This run uses the IHP SG13G2 PDK with a modified .lib file. The gates' delay, capacitance and power values were changed, so the results differ from those of the original IHP SG13G2. The other PDK files (.lef, .gds, wire RC) are unchanged.

## src/rtl/serial_subtractor_pkg.sv

```systemverilog
// Shared definitions for the bit-serial subtractor.
//   state_e       : FSM encoding (IDLE / SHIFT / DONE, 2 bits)
//   DEFAULT_WIDTH : default operand/result width
package serial_subtractor_pkg;

  localparam int DEFAULT_WIDTH = 8;

  typedef enum logic [1:0] {
    ST_IDLE  = 2'd0,
    ST_SHIFT = 2'd1,
    ST_DONE  = 2'd2
  } state_e;

endpackage

```

## src/rtl/serial_subtractor_cell.sv

```systemverilog
// Single-bit full subtractor: computes X - Y - Bin.
//   X, Y : operand bits
//   Bin  : borrow in
//   D    : difference bit
//   Bout : borrow out (set when X < Y + Bin)
module full_subtractor (
  input  logic X,
  input  logic Y,
  input  logic Bin,
  output logic D,
  output logic Bout
);

  assign D    = X ^ Y ^ Bin;
  assign Bout = (~X & Y) | (~(X ^ Y) & Bin);

endmodule

```

## src/rtl/serial_subtractor.sv

```systemverilog
// Bit-serial unsigned subtractor, diff = a - b, LSB first, one bit per clock.
//   clk, rst   : clock, synchronous active-high reset
//   start      : request, sampled only in IDLE; a/b captured on that edge
//   busy       : high while bits are processed (SHIFT)
//   done       : one-cycle pulse when diff/borrow_out are updated
//   diff       : a - b mod 2^WIDTH, held between completions
//   borrow_out : 1 iff a < b
module serial_subtractor
  import serial_subtractor_pkg::*;
#(
  parameter int WIDTH = DEFAULT_WIDTH
) (
  input  logic             clk,
  input  logic             rst,
  input  logic             start,
  input  logic [WIDTH-1:0] a,
  input  logic [WIDTH-1:0] b,
  output logic             busy,
  output logic             done,
  output logic [WIDTH-1:0] diff,
  output logic             borrow_out
);

  localparam int CNT_W = $clog2(WIDTH);

  state_e             state_q, state_d;
  logic [WIDTH-1:0]   a_sh_q, a_sh_d;
  logic [WIDTH-1:0]   b_sh_q, b_sh_d;
  logic [WIDTH-1:0]   res_q, res_d;
  logic               bor_q, bor_d;
  logic [CNT_W-1:0]   cnt_q, cnt_d;
  logic [WIDTH-1:0]   diff_q, diff_d;
  logic               bout_q, bout_d;

  logic cell_d, cell_bout;

  full_subtractor u_cell (
    .X    (a_sh_q[0]),
    .Y    (b_sh_q[0]),
    .Bin  (bor_q),
    .D    (cell_d),
    .Bout (cell_bout)
  );

  always_comb begin
    state_d = state_q;
    a_sh_d  = a_sh_q;
    b_sh_d  = b_sh_q;
    res_d   = res_q;
    bor_d   = bor_q;
    cnt_d   = cnt_q;
    diff_d  = diff_q;
    bout_d  = bout_q;
    case (state_q)
      ST_IDLE: begin
        if (start) begin
          a_sh_d  = a;
          b_sh_d  = b;
          bor_d   = 1'b0;
          cnt_d   = '0;
          state_d = ST_SHIFT;
        end
      end
      ST_SHIFT: begin
        a_sh_d = a_sh_q >> 1;
        b_sh_d = b_sh_q >> 1;
        // Result fills from the top so the first (LSB) bit lands in bit 0
        // after WIDTH shifts.
        res_d  = {cell_d, res_q[WIDTH-1:1]};
        bor_d  = cell_bout;
        cnt_d  = cnt_q + 1'b1;
        if (cnt_q == CNT_W'(WIDTH - 1)) begin
          // Publish straight from the cell so the output updates on the
          // same edge that processes the last bit.
          diff_d  = {cell_d, res_q[WIDTH-1:1]};
          bout_d  = cell_bout;
          cnt_d   = '0;
          state_d = ST_DONE;
        end
      end
      ST_DONE: state_d = ST_IDLE;
      default: state_d = ST_IDLE;
    endcase
  end

  always_ff @(posedge clk) begin
    if (rst) begin
      state_q <= ST_IDLE;
      a_sh_q  <= '0;
      b_sh_q  <= '0;
      res_q   <= '0;
      bor_q   <= 1'b0;
      cnt_q   <= '0;
      diff_q  <= '0;
      bout_q  <= 1'b0;
    end else begin
      state_q <= state_d;
      a_sh_q  <= a_sh_d;
      b_sh_q  <= b_sh_d;
      res_q   <= res_d;
      bor_q   <= bor_d;
      cnt_q   <= cnt_d;
      diff_q  <= diff_d;
      bout_q  <= bout_d;
    end
  end

  assign busy       = (state_q == ST_SHIFT);
  assign done       = (state_q == ST_DONE);
  assign diff       = diff_q;
  assign borrow_out = bout_q;

endmodule
```

## config.mk

```make
export PLATFORM = ihp-sg13g2
export DESIGN_NAME = serial_subtractor
export DESIGN_NICKNAME = d
export VERILOG_FILES = /design/src/rtl/serial_subtractor_pkg.sv /design/src/rtl/serial_subtractor_cell.sv /design/src/rtl/serial_subtractor.sv
export SDC_FILE = /design/constraint.sdc
export NUM_CORES = 1
export LEC_CHECK = 0
export BUFFER_PORTS_ARGS = -buffer_cell sg13g2_buf_2
export CELL_PAD_IN_SITES_DETAIL_PLACEMENT = 0
export CELL_PAD_IN_SITES_GLOBAL_PLACEMENT = 1
export CORE_UTILIZATION = 41
export DETAILED_ROUTE_END_ITERATION = 8
export GPL_TIMING_DRIVEN = 0
export LIB_FILES = /design/modified/sg13g2_stdcell_typ_1p20V_25C.lib
export PLACE_DENSITY = 0.76
export REMOVE_ABC_BUFFERS = 1
export SYNTH_ARGS = -nofsm -noshare
export SYNTH_HDL_FRONTEND = slang
export SYNTH_SLANG_ARGS = --single-unit
```

## constraint.sdc

```tcl
create_clock -name clk -period 1.5 [get_ports clk]
set_input_delay 0.375 -clock clk [delete_from_list [all_inputs] [get_ports clk]]
set_output_delay 0.375 -clock clk [all_outputs]
set_load 0.005 [all_outputs]
```

## ihp-sg13g2_excerpts/config.mk

```make
# Some lines of ihp-sg13g2/config.mk
# A value set with ?= is a default, which the design's own settings replace.
export DONT_USE_CELLS += \
sg13g2_lgcp_1 \
sg13g2_sighold \
sg13g2_slgcp_1 \
sg13g2_dfrbp_2
export IO_PLACER_V ?= Metal2
export IO_PLACER_H ?= Metal3
export MIN_ROUTING_LAYER    ?= Metal2
export MAX_ROUTING_LAYER    ?= Metal5
```

## ihp-sg13g2_excerpts/tech.lef

```lef
# Some lines of ihp-sg13g2/lef/sg13g2_tech.lef
LAYER Metal2
  TYPE ROUTING ;
  DIRECTION VERTICAL ;
  PITCH 0.48 ;
  WIDTH 0.20 ;
END Metal2
LAYER Metal3
  TYPE ROUTING ;
  DIRECTION HORIZONTAL ;
  PITCH 0.42 ;
  WIDTH 0.20 ;
END Metal3
LAYER Metal4
  TYPE ROUTING ;
  DIRECTION VERTICAL ;
  PITCH 0.48 ;
  WIDTH 0.20 ;
END Metal4
LAYER Metal5
  TYPE ROUTING ;
  DIRECTION HORIZONTAL ;
  PITCH 0.42 ;
  WIDTH 0.20 ;
END Metal5
# Some lines of ihp-sg13g2/lef/sg13g2_stdcell.lef
SITE CoreSite
  CLASS CORE ;
  SIZE 0.48 BY 3.78 ;
END CoreSite
```

## ihp-sg13g2_excerpts/setRC.tcl

```tcl
# Some lines of ihp-sg13g2/setRC.tcl
# kohm/um and pF/um, for estimates until the routed wires are extracted.
set_layer_rc -layer Metal2 -resistance 2.53519E-03 -capacitance 1.69121E-04
set_layer_rc -layer Metal3 -resistance 1.54329E-03 -capacitance 1.82832E-04
set_layer_rc -layer Metal4 -resistance 6.31424E-04 -capacitance 1.66454E-04
set_layer_rc -layer Metal5 -resistance 6.84051E-04 -capacitance 8.57431E-05
set_wire_rc -signal -resistance 2.07259E-03 -capacitance 1.73072E-04
set_wire_rc -clock -resistance 2.48603E-03 -capacitance 1.44812E-04
```

## ihp-sg13g2_excerpts/modified/cells.lib

```liberty
/* modified .lib (not the original values) */
/* Excerpt of the modified library that the flow read. It holds, for a selection of cell families,
   the type with the most total area after synthesis (run 1). Some cells of the worst setup path
   after synthesis (run 1) are included. Some of that path's arcs have their delay table, with only
   the index points near the path's slews and loads. Where several tables fit an arc's edges, the
   slowest sets its delay; tables that set no delay on this path are left out. Further tables are
   examples, with their first few index points only. Everything else is left out. */
/* /design/modified/sg13g2_stdcell_typ_1p20V_25C.lib (modified) */
library (sg13g2_stdcell_typ_1p20V_25C) {
  delay_model : table_lookup;
  capacitive_load_unit (1,pf);
  leakage_power_unit : "1pW";
  time_unit : "1ns";
  voltage_unit : "1V";
  input_threshold_pct_fall : 50;
  input_threshold_pct_rise : 50;
  nom_voltage : 1.2;
  output_threshold_pct_fall : 50;
  output_threshold_pct_rise : 50;
  slew_lower_threshold_pct_fall : 20;
  slew_lower_threshold_pct_rise : 20;
  slew_upper_threshold_pct_fall : 80;
  slew_upper_threshold_pct_rise : 80;
  power_lut_template (POWER_7x7ds1) {
    variable_1 : input_transition_time;
    variable_2 : total_output_net_capacitance;
  }
  lu_table_template (TIMING_DELAY_7x7ds1) {
    variable_1 : input_net_transition;
    variable_2 : total_output_net_capacitance;
  }
  power_lut_template (passive_POWER_7x1ds1) {
    variable_1 : input_transition_time;
  }
  cell (sg13g2_a21oi_1) {
    area : 9.072;
    cell_leakage_power : 54.949;
    pin (Y) {
      direction : "output";
      function : "!((A1*A2)+B1)";
      max_capacitance : 0.3;
      timing () {
        related_pin : "A1";
        timing_sense : negative_unate;
        timing_type : combinational;
        cell_rise (TIMING_DELAY_7x7ds1) {
          index_1 ("0.0186, 0.0966, 0.174");
          index_2 ("0.001, 0.0234");
          values ( \
            "0.0562922, 0.214444", \
            "0.0871774, 0.253394", \
            "0.104084, 0.286142" \
          );
        }
      }
    }
    pin (A1) {
      direction : "input";
      capacitance : 0.00304406;
    }
    pin (A2) {
      direction : "input";
      capacitance : 0.00307998;
    }
    pin (B1) {
      direction : "input";
      capacitance : 0.00290707;
    }
  }
  cell (sg13g2_and4_1) {
    area : 14.5152;
    cell_leakage_power : 132.161;
    pin (X) {
      direction : "output";
      function : "(A*B*C*D)";
      max_capacitance : 0.3;
      timing () {
        related_pin : "A";
        timing_sense : positive_unate;
        timing_type : combinational;
        cell_rise (TIMING_DELAY_7x7ds1) {
          index_1 ("0.0186, 0.0966");
          index_2 ("0.001, 0.0234");
          values ( \
            "0.129713, 0.224181", \
            "0.164, 0.259251" \
          );
        }
      }
    }
    pin (A) {
      direction : "input";
      capacitance : 0.00322289;
    }
    pin (B) {
      direction : "input";
      capacitance : 0.00339427;
    }
    pin (C) {
      direction : "input";
      capacitance : 0.00338802;
    }
    pin (D) {
      direction : "input";
      capacitance : 0.00339884;
    }
  }
  cell (sg13g2_buf_8) {
    area : 23.5872;
    cell_leakage_power : 471.029;
    pin (X) {
      direction : "output";
      function : "A";
      max_capacitance : 2.4;
      timing () {
        related_pin : "A";
        timing_sense : positive_unate;
        timing_type : combinational;
        cell_rise (TIMING_DELAY_7x7ds1) {
          index_1 ("0.0186, 0.0966");
          index_2 ("0.001, 0.1872");
          values ( \
            "0.0826882, 0.190492", \
            "0.138644, 0.248189" \
          );
        }
      }
    }
    pin (A) {
      direction : "input";
      capacitance : 0.0102789;
    }
  }
  cell (sg13g2_dfrbpq_1) {
    area : 48.9888;
    cell_leakage_power : 255.258;
    pin (Q) {
      direction : "output";
      function : "IQ";
      max_capacitance : 0.3;
      timing () {
        related_pin : "CLK";
        timing_sense : non_unate;
        timing_type : rising_edge;
        cell_rise (TIMING_DELAY_7x7ds1) {
          index_1 ("0.0186, 0.0966");
          index_2 ("0.0234, 0.039, 0.0648");
          values ( \
            "0.338981, 0.405254, 0.515215", \
            "0.397344, 0.463795, 0.573208" \
          );
        }
      }
    }
    pin (CLK) {
      direction : "input";
      capacitance : 0.00335131;
      internal_power () {
        rise_power (passive_POWER_7x1ds1) {
          index_1 ("0.0186, 0.0966, 0.174");
          values ( \
            "0.00740136, 0.00714254, 0.00716022" \
          );
        }
      }
    }
    pin (D) {
      direction : "input";
      capacitance : 0.00171774;
    }
    pin (RESET_B) {
      direction : "input";
      capacitance : 0.00615486;
    }
    ff (IQ,IQN) {
      clear : "RESET_B'";
      clocked_on : "CLK";
      next_state : "D";
    }
  }
  cell (sg13g2_inv_1) {
    area : 5.4432;
    cell_leakage_power : 45.9923;
    pin (Y) {
      direction : "output";
      function : "!(A)";
      max_capacitance : 0.3;
      timing () {
        related_pin : "A";
        timing_sense : negative_unate;
        timing_type : combinational;
        cell_rise (TIMING_DELAY_7x7ds1) {
          index_1 ("0.0186, 0.0966, 0.174");
          index_2 ("0.001, 0.0234");
          values ( \
            "0.0217986, 0.0899907", \
            "0.0422234, 0.135022", \
            "0.0524269, 0.170692" \
          );
        }
      }
    }
    pin (A) {
      direction : "input";
      capacitance : 0.00401443;
    }
  }
  cell (sg13g2_mux2_1) {
    area : 18.144;
    cell_leakage_power : 140.413;
    pin (X) {
      direction : "output";
      function : "(!S*A0)+(S*A1)";
      max_capacitance : 0.3;
      timing () {
        related_pin : "S";
        timing_sense : negative_unate;
        timing_type : combinational;
        when : "(A0 * !A1)";
        cell_fall (TIMING_DELAY_7x7ds1) {
          index_1 ("0.0186, 0.0966, 0.174");
          index_2 ("0.001, 0.0234");
          values ( \
            "0.19405, 0.286558", \
            "0.240789, 0.333196", \
            "0.270572, 0.362814" \
          );
        }
      }
      internal_power () {
        related_pin : "S";
        rise_power (POWER_7x7ds1) {
          index_1 ("0.0186, 0.0966, 0.174");
          index_2 ("0.001, 0.0234, 0.039");
          values ( \
            "0.00635374, 0.00662016, 0.00663941", \
            "0.0062898, 0.00654271, 0.00658359", \
            "0.00626796, 0.00647131, 0.00651443" \
          );
        }
      }
    }
    pin (A0) {
      direction : "input";
      capacitance : 0.00342008;
    }
    pin (A1) {
      direction : "input";
      capacitance : 0.00354807;
    }
    pin (S) {
      direction : "input";
      capacitance : 0.00621188;
    }
  }
  cell (sg13g2_nand2_1) {
    area : 7.2576;
    cell_leakage_power : 73.121;
    pin (Y) {
      direction : "output";
      function : "!(A*B)";
      max_capacitance : 0.3;
    }
    pin (A) {
      direction : "input";
      capacitance : 0.00334768;
    }
    pin (B) {
      direction : "input";
      capacitance : 0.00345462;
    }
  }
  cell (sg13g2_nand2b_2) {
    area : 14.5152;
    pin (Y) {
      direction : "output";
      function : "!(!A_N*B)";
      max_capacitance : 0.6;
      timing () {
        related_pin : "A_N";
        timing_sense : positive_unate;
        timing_type : combinational;
        cell_rise (TIMING_DELAY_7x7ds1) {
          index_1 ("0.174, 0.3294, 0.6408");
          index_2 ("0.001, 0.0468");
          values ( \
            "0.182161, 0.277484", \
            "0.234721, 0.33373", \
            "0.309694, 0.4171" \
          );
        }
      }
    }
    pin (A_N) {
      direction : "input";
      capacitance : 0.00255163;
    }
    pin (B) {
      direction : "input";
      capacitance : 0.00651417;
    }
  }
  cell (sg13g2_nor2_1) {
    area : 7.2576;
    cell_leakage_power : 67.168;
    pin (Y) {
      direction : "output";
      function : "!(A+B)";
      max_capacitance : 0.3;
      timing () {
        related_pin : "B";
        timing_sense : negative_unate;
        timing_type : combinational;
        cell_rise (TIMING_DELAY_7x7ds1) {
          index_1 ("0.0186, 0.0966, 0.174");
          index_2 ("0.001, 0.0234");
          values ( \
            "0.0350893, 0.166205", \
            "0.0577351, 0.201156", \
            "0.0699675, 0.234085" \
          );
        }
      }
      internal_power () {
        related_pin : "B";
        rise_power (POWER_7x7ds1) {
          index_1 ("0.0186, 0.0966");
          index_2 ("0.001, 0.0234, 0.039");
          values ( \
            "0.00193233, 0.00229375, 0.00229592", \
            "0.00186016, 0.00207464, 0.00210536" \
          );
        }
      }
    }
    pin (A) {
      direction : "input";
      capacitance : 0.00440899;
    }
    pin (B) {
      direction : "input";
      capacitance : 0.00423264;
    }
  }
  cell (sg13g2_nor3_1) {
    area : 9.072;
    pin (Y) {
      direction : "output";
      function : "!(A+B+C)";
      max_capacitance : 0.3;
      timing () {
        related_pin : "C";
        timing_sense : negative_unate;
        timing_type : combinational;
        cell_fall (TIMING_DELAY_7x7ds1) {
          index_1 ("0.0186, 0.0966, 0.174");
          index_2 ("0.001, 0.0234");
          values ( \
            "0.0236255, 0.0725739", \
            "0.0469492, 0.118249", \
            "0.0592122, 0.152249" \
          );
        }
      }
    }
    pin (A) {
      direction : "input";
      capacitance : 0.00436592;
    }
    pin (B) {
      direction : "input";
      capacitance : 0.00438228;
    }
    pin (C) {
      direction : "input";
      capacitance : 0.0042032;
    }
  }
  cell (sg13g2_tiehi) {
    area : 7.2576;
    cell_leakage_power : 44.7109;
    pin (L_HI) {
      direction : "output";
      function : "1";
    }
  }
  cell (sg13g2_xnor2_1) {
    area : 14.5152;
    cell_leakage_power : 122.703;
    pin (Y) {
      direction : "output";
      function : "!(A^B)";
      max_capacitance : 0.3;
      timing () {
        related_pin : "A";
        timing_sense : non_unate;
        timing_type : combinational;
        cell_rise (TIMING_DELAY_7x7ds1) {
          index_1 ("0.0186, 0.0966, 0.174");
          index_2 ("0.001, 0.0234");
          values ( \
            "0.0565719, 0.193872", \
            "0.0852153, 0.227326", \
            "0.103009, 0.256222" \
          );
        }
      }
    }
    pin (A) {
      direction : "input";
      capacitance : 0.00601532;
    }
    pin (B) {
      direction : "input";
      capacitance : 0.00544449;
    }
  }
}
```

Results with the modified .lib:
=== Use of the excerpt's cells after synthesis (run 1) ===
{| class="wikitable"
|+ Instances and area
! cell type !! count !! total area (um2)
|-
| dfrbpq_1 || 38 || 1,861.6
|-
| nor2_1 || 39 || 283.0
|-
| mux2_1 || 13 || 235.9
|-
| nand2_1 || 31 || 225.0
|-
| nor3_1 || 18 || 163.3
|-
| a21oi_1 || 16 || 145.2
|-
| buf_8 || 2 || 47.2
|-
| xnor2_1 || 2 || 29.0
|-
| inv_1 || 4 || 21.8
|-
| and4_1 || 1 || 14.5
|-
| nand2b_2 || 1 || 14.5
|-
| tiehi || 1 || 7.3
|-
| types not in the excerpt (12) || 28 || 350.0
|-
| total || 194 || 3,398.2
|}

=== Worst setup path after synthesis (run 1), arc by arc ===
No wires, ideal clock.

* Path type: reg2reg
* Clock arrival at the launching flip-flop: 0.0000 ns

{| class="wikitable"
|+ Arcs
! cell type !! pins !! edges !! input transition (ns) !! fanout !! load (pF) !! arc delay (ns)
|-
| dfrbpq_1 || CLK -> Q || rise -> rise || 0.0000 || 7 || 0.0275 || 0.3425
|-
| nand2b_2 || A_N -> Y || rise -> rise || 0.1829 || 1 || 0.0104 || 0.2049
|-
| buf_8 || A -> X || rise -> rise || 0.0758 || 5 || 0.0500 || 0.1524
|-
| buf_8 || A -> X || rise -> rise || 0.0596 || 10 || 0.0438 || 0.1371
|-
| mux2_1 || S -> X || rise -> fall || 0.0544 || 1 || 0.0041 || 0.2284
|-
| nor2_1 || B -> Y || fall -> rise || 0.0545 || 1 || 0.0043 || 0.0658
|-
| nor3_1 || C -> Y || rise -> fall || 0.0601 || 1 || 0.0017 || 0.0380
|}

* Arrival time: 1.1691 ns
* Required time: 1.2964 ns
* Setup slack: 0.1273 ns

Results with the modified .lib:
==> results.txt, run 1 <==
Wire length per cell: 20.2 um
Crit. End Element: output pin
Fin cells: 282
Mux contribution to synthesized area: 8.70%
Area leader, netlist: dfrbpq_1
DRC viols: 0
Initial core utilization: 43.1%
Tmin final: 1.49 ns
Core box area: 0.00789 mm2
Status: finished, final reports clean
RSZ-0062 raised after global routing: true
Mapped Avg Cell Area: 17.5 um2
Ys Warns: 1
P&R area growth vs syn: 21.9%
Leakage Power: 184 nW
Clock latency on the worst-skew pair: 0.37 ns
Worst path cell trace: nand2b_2 > inv_2 > buf_8
Synth top area share: 54.8%
Critical path class: register to output pin
Rel. slew slack: 86.7%
Fin Clk Skew: 0.00484 ns
Sequential element share of the synthesized area: 54.8%
DR vias/cell: 5.04
Final TNS setup: 0 ns
Largest buffer count on any clock path: 2
Post-synthesis xor/xnor area fraction: 0.854%
Max_cap viols: 0
CP max stage delay: 0.33 ns
Slew Limit Fails: 0
Initial antenna violation count: 0
Placed cells: 266
Clk sink count: 38
Clock-pin slew on the worst setup and hold paths: 0.07 ns
Vias in the first global route: 1498
Leading post-synthesis cells by cell area: dfrbpq_1 55%, nor2_1 8.3%, mux2_1 6.9%, nand2_1 6.6%, nor3_1 4.8%
Hold_buf cts: 0
Hold/Removal Path Class: input port to register
Worst EP arrival: 1.11 ns
Crit path required time: 1.12 ns
Worst vdd ir: 5190 uV
Minimum hold slack: 0.255 ns
Pwr dens: 371 mW/mm2
Tcrit/Tclk final: 99.2%
Synth Flop Type: dfrbpq_1
H-tree levels: 3
Routed WL: 5690 um
Num CTS Buffers: 9
Final hold violation count: 0
Share of cells above drive strength 1: 19.5%
IO Count: 30
Post-detail-place hpwl: 4250 um
CP startpoint kind: register
Placer Congestion: 0.466
Fmax: 672 MHz
Crit-path max FO: 4
First-pass detailed-route iteration total: 4
Cell with the most instances after synthesis: nor2_1
Iter 0 DRT Violations: 47
Largest family of logic cells by synthesized area: simple AND/OR/NAND/NOR gates
DR vias: 1422
Die ar.: 0.0159 mm2
Synth top cells by count: 39 x nor2_1, 38 x dfrbpq_1, 31 x nand2_1
Die X-Extent: 126 um
Std-Cell Rows: 23
Pin count of the biggest net entering global routing: 9
CP max stage cell: dfrbpq_2
Netlist cell types: 24
Syn Inst Count: 194
# setup viols final: 0
CTS tree: built
Measured slew at the worst slew-check pin: 0.333 ns
Post-synth design cell area: 0.00340 mm2
Seq cells post-synth: 38
Fin nets: 301
First-pass GRT wire length: 9190 um
Number of max-fanout violations in the final report: 0
Detail Route Antenna Nets: 0
Tapcells: 0
Die Y-Extent: 126 um
Buffers on Ports: 29
All-layer global routing usage: 5.34%
Simple-gate portion of the synthesized area: 22.0%
Post-synthesis compound-gate area fraction: 7.04%
Gr ovfl total: 0
# diodes: 0
CTS root buf: buf_4
==> worst paths after layout <==
path                           start                       to  slack, ns  depth (start not counted)
min reg2reg  borrow_out$_SDFFE_PP0P_  borrow_out$_SDFFE_PP0P_       0.46                          2
max          state_q[1]$_SDFFE_PP0P_                     busy       0.01                          3
max reg2reg    cnt_q[0]$_SDFFE_PP0P_     diff[3]$_SDFFE_PP0P_       0.02                          5
min                             a[7]   a_sh_q[7]$_SDFFE_PP0P_       0.26                          3
==> layer usage <==
metal   wire length, um  global-route usage (%)
Metal5                0                       0
Metal4               53                       0
Metal3             2500                    8.57
Metal2             3140                    13.3
==> where the power goes <==
part	internal (W)	switching (W)
Sequential	0.000944	0.0000196
Combinational	0.0000603	0.0000991
Clock	0.000163	0.000252
==> cells in the final DEF, fill, tap and decap left out, types with 2 or more instances in the layout <==
cell | Yosys | final
nor2_1 | 39 | 39
tiehi | 1 | 38
dfrbpq_1 | 38 | 36
buf_2 | 5 | 33
nand2_1 | 31 | 31
nor3_1 | 18 | 18
buf_1 | 3 | 17
a21oi_1 | 16 | 16
mux2_1 | 13 | 13
buf_4 | 2 | 10
a22oi_1 | 5 | 5
inv_1 | 4 | 4
buf_8 | 2 | 4
nor2b_1 | 3 | 3
mux2_2 | 3 | 3
a21o_1 | 2 | 2
xnor2_1 | 2 | 2
dfrbpq_2 | 0 | 2
==> worst max-delay path: cells and delay by family (launching register included) <==
family                 cells  cell delay (ns)
buffers and inverters      2             0.20
DFF                        1             0.33
and+or+nand+nor            1             0.22
==> flip-flops by register name, indices dropped and copies added, names as in the netlist <==
| signal | cells |
|---|---|
| bor_q | 1 |
| a_sh_q | 8 |
| diff | 8 |
| state_q | 2 |
| res_q | 7 |
| b_sh_q | 8 |
| borrow_out | 1 |
| cnt_q | 3 |
==> metrics by stage <==
stage	setup WS (ns)	power [W]	utilization [%]	cell area [um2]
floorplan	-0.0667	0.00107	-	3480
global placement	-0.576	0.00112	47.4	3740
detailed placement	-0.486	0.00113	49.2	3880
CTS	-0.0276	0.00156	52.3	4120
global route	-0.0978	0.00163	52.5	4140
finish	0.0123	0.00154	52.5	4140
==> timing repair <==
action / 4_1_cts / 5_1_grt
gates cloned: 0 / 0
endpoints found under the setup margin: 36 / 23
pin swaps: 1 / 0
resized for setup: 13 / 4
setup buffers: 7 / 0
endpoints found under the hold margin: 0 / 0
==> area by class of cell <==
type	count	area [um2]
fillers	483	3740
flip-flops and latches	38	1870
multi-input cells	137	1310
inverters	5	29.0
repair buffers	53	513
clock buffers	11	149
tie cells	38	276
==> cell families (layout without fill, tap and decap cells) <==
family          count (synthesis)  count (layout)
simple gates                   95              95
flops                          38              38
compound gates                 24              24
buf+inv                        18              69
mux                            16              16
xor+xnor                        2               2
other cells                     1              38
Note: power is estimated with default switching activity, not from simulation.
==> run 2: changes to the inputs <==
--- a/config.mk
+++ b/config.mk
@@ -14,6 +14,7 @@
 export LIB_FILES = /design/modified/sg13g2_stdcell_typ_1p20V_25C.lib
 export PLACE_DENSITY = 0.76
 export REMOVE_ABC_BUFFERS = 1
+export SETUP_SLACK_MARGIN = 0.3
 export SYNTH_ARGS = -nofsm -noshare
 export SYNTH_HDL_FRONTEND = slang
 export SYNTH_SLANG_ARGS = --single-unit
Results with the modified .lib:
==> run 2 against run 1 <==
Compared with the run above:
- the run now ends with negative setup slack unresolved
- total power is 1.7% higher
- global-route usage is 0.091 points higher
- critical path depth is 1 higher
- clock power hardly changed
- largest power group unchanged
- highest routed layer unchanged
- critical path type unchanged
==> results.txt, run 2 (synthesis results as in run 1) <==
Die ar.: 0.0159 mm2 (unchanged)
Die Y-Extent: 126 um (unchanged)
Area of the multi-input gates: 0.00141 mm2 (+7.6%)
Internal power: 0.00118 W (+1.2%)
Routed WL: 6040 um (+6.1%)
Slew Limit Fails: 0 (unchanged)
Crit path required time: 1.12 ns (about the same)
Violated checks: negative setup slack
CTS root buf: buf_4
Max Used Layer: Metal4
Critical path class: register to output pin
Max_cap viols: 0 (unchanged)
Metal3 WL post-DR: 2560 um (+2.3%)
RSZ-0062 raised after global routing: true
Hold path cells: 3 (unchanged)
# diodes: 0 (unchanged)
First-pass detailed-route iteration total: 4 (unchanged)
Most common cell after layout, fill and taps aside: buf_2
Detail Route Antenna Nets: 0 (unchanged)
Clk sink count: 38 (unchanged)
CTS tree: built
Worst vdd ir: 2630 uV (-49%)
FF+latch area: 0.00187 mm2 (about the same)
Clock-pin slew on the worst setup and hold paths: 0.07 ns (about the same)
Net Sw Power: 0.000383 W (+3.5%)
Share of cells above drive strength 1: 29.1% (+9.6 points)
Gr ovfl total: 0 (unchanged)
Status: complete, but fails checks
# setup viols final: 1 (+1)
H-tree levels: 3 (unchanged)
Leakage Power: 171 nW (-7.1%)
Die X-Extent: 126 um (unchanged)
Vias in the first global route: 1601 (+6.9%)
Fin Clk Skew: 0.00455 ns (-0.000292 ns)
Crit. End Element: output pin
Core box area: 0.00789 mm2 (unchanged)
Initial antenna violation count: 0 (unchanged)
Hold/Removal Path Class: input port to register
Final core occ: 57.0% (+4.4 points)
Worst EP arrival: 1.15 ns (+0.04 ns)
Rel. slew slack: 85.6% (-1.1 points)
Crit-path max FO: 4 (unchanged)
Metal2 wire length: 3430 um (+9.3%)
Iter 0 DRT Violations: 57 (+21%)
Clock power frac: 26.7% (-0.3 points)
DRC viols: 0 (unchanged)
Fmax: 657 MHz (-2.3%)
Num CTS Buffers: 9 (unchanged)
Tcrit/Tclk final: 102% (+2.3 points)
Clock latency on the worst-skew pair: 0.37 ns (about the same)
Buffers on Ports: 29 (unchanged)
Setup ws final: -0.0225 ns (-0.0349 ns)
Sw frac: 24.5% (+0.41 points)
CP startpoint kind: register
Metal4 wire len: 52 um (-1.9%)
Pwr dens: 348 mW/mm2 (-6.2%)
First-pass GRT wire length: 9320 um (+1.4%)
Fin nets: 321 (+6.6%)
Sequential share of power: 61.6% (-1.0 points)
Most frequent cells in the layout: 39 x buf_2, 38 x nor2_1, 38 x tiehi
# fillers: 459 (-5.0%)
All-layer global routing usage: 5.43% (+0.091 points)
P&R area growth vs syn: 32.2%
Final TNS setup: -0.0225 ns (-0.0225 ns)
Combinational share of power: 11.6% (+1.2 points)
Initial core utilization: 43.1% (unchanged)
Number of max-fanout violations in the final report: 0 (unchanged)
Std-Cell Rows: 23 (unchanged)
DR vias/cell: 4.90 (-2.7%)
Final hold violation count: 0 (unchanged)
Measured slew at the worst slew-check pin: 0.360 ns (+0.0276 ns)
R2R cell count: 7 (+2)
IO Count: 30 (unchanged)
Pin count of the biggest net entering global routing: 9 (unchanged)
Hold_buf cts: 0 (unchanged)
Tapcells: 0 (unchanged)
Tmin final: 1.52 ns (+0.0349 ns)
Largest buffer count on any clock path: 2 (unchanged)
Wire length per cell: 20.0 um (-0.90%)
Post-detail-place hpwl: 4250 um (unchanged)
Placer Congestion: 0.466 (unchanged)
DR vias: 1481 (+4.1%)
## run 2: path summary, 6_finish.rpt
check                                end  slack [ns]                     from
setup / recovery                    busy       -0.02  state_q[1]$_SDFFE_PP0P_
hold / removal    a_sh_q[7]$_SDFFE_PP0P_        0.25                     a[7]
setup reg to reg  b_sh_q[3]$_SDFFE_PP0P_        0.02  state_q[1]$_SDFFE_PP0P_
hold reg to reg   b_sh_q[2]$_SDFFE_PP0P_        0.47   b_sh_q[2]$_SDFFE_PP0P_
## run 2: what timing repair did
| item | CTS | global route |
|---|---|---|
| gates resized for setup | 34 | 23 |
| endpoints found under the setup margin | 49 | 49 |
| pin swaps | 3 | 4 |
| setup buffers | 22 | 3 |
## run 2: power groups by stage
stage	combinational, W	clock (W)	sequential (W)
after CTS	0.000177	0.000438	0.000963
after floorplan	0.0000974	0	0.000977
final	0.000182	0.000418	0.000964
after global routing	0.000203	0.000481	0.000965
after detailed placement	0.000148	0	0.000982
after global placement	0.000138	0	0.000981
## run 2: critical path, stage by stage (launching register included)
cell and delay [ns]:
dfrbpq_2 0.32, nand2b_2 0.17, buf_8 0.15, inv_4 0.04, buf_8 0.10
## run 2: layer usage
metal	up-vias	track usage (%)
Metal5	-	0
Metal4	0	0
Metal3	19	8.84
Metal2	607	13.4
Metal1	855	-
## run 2: cell type report
type	count	share of cell area, %
Tie cell	38	6.14
Timing Repair Buffer	73	16.8
Multi-Input combinational cell	137	31.4
Sequential cell	38	41.5
Clock buffer	11	3.31
Inverter	5	0.767
## run 2: stage by stage
step	instance area (um2)	setup slack, ns	hold WS, ns	total power (W)	std cells
finish	4490	-0.0225	0.254	0.00156	302
global route	4490	-0.0993	0.245	0.00165	302
CTS	4380	-0.0391	0.228	0.00158	299
detailed placement	3880	-0.486	0.440	0.00113	266
global placement	3740	-0.576	0.433	0.00112	247
floorplan	3480	-0.0667	0.409	0.00107	218
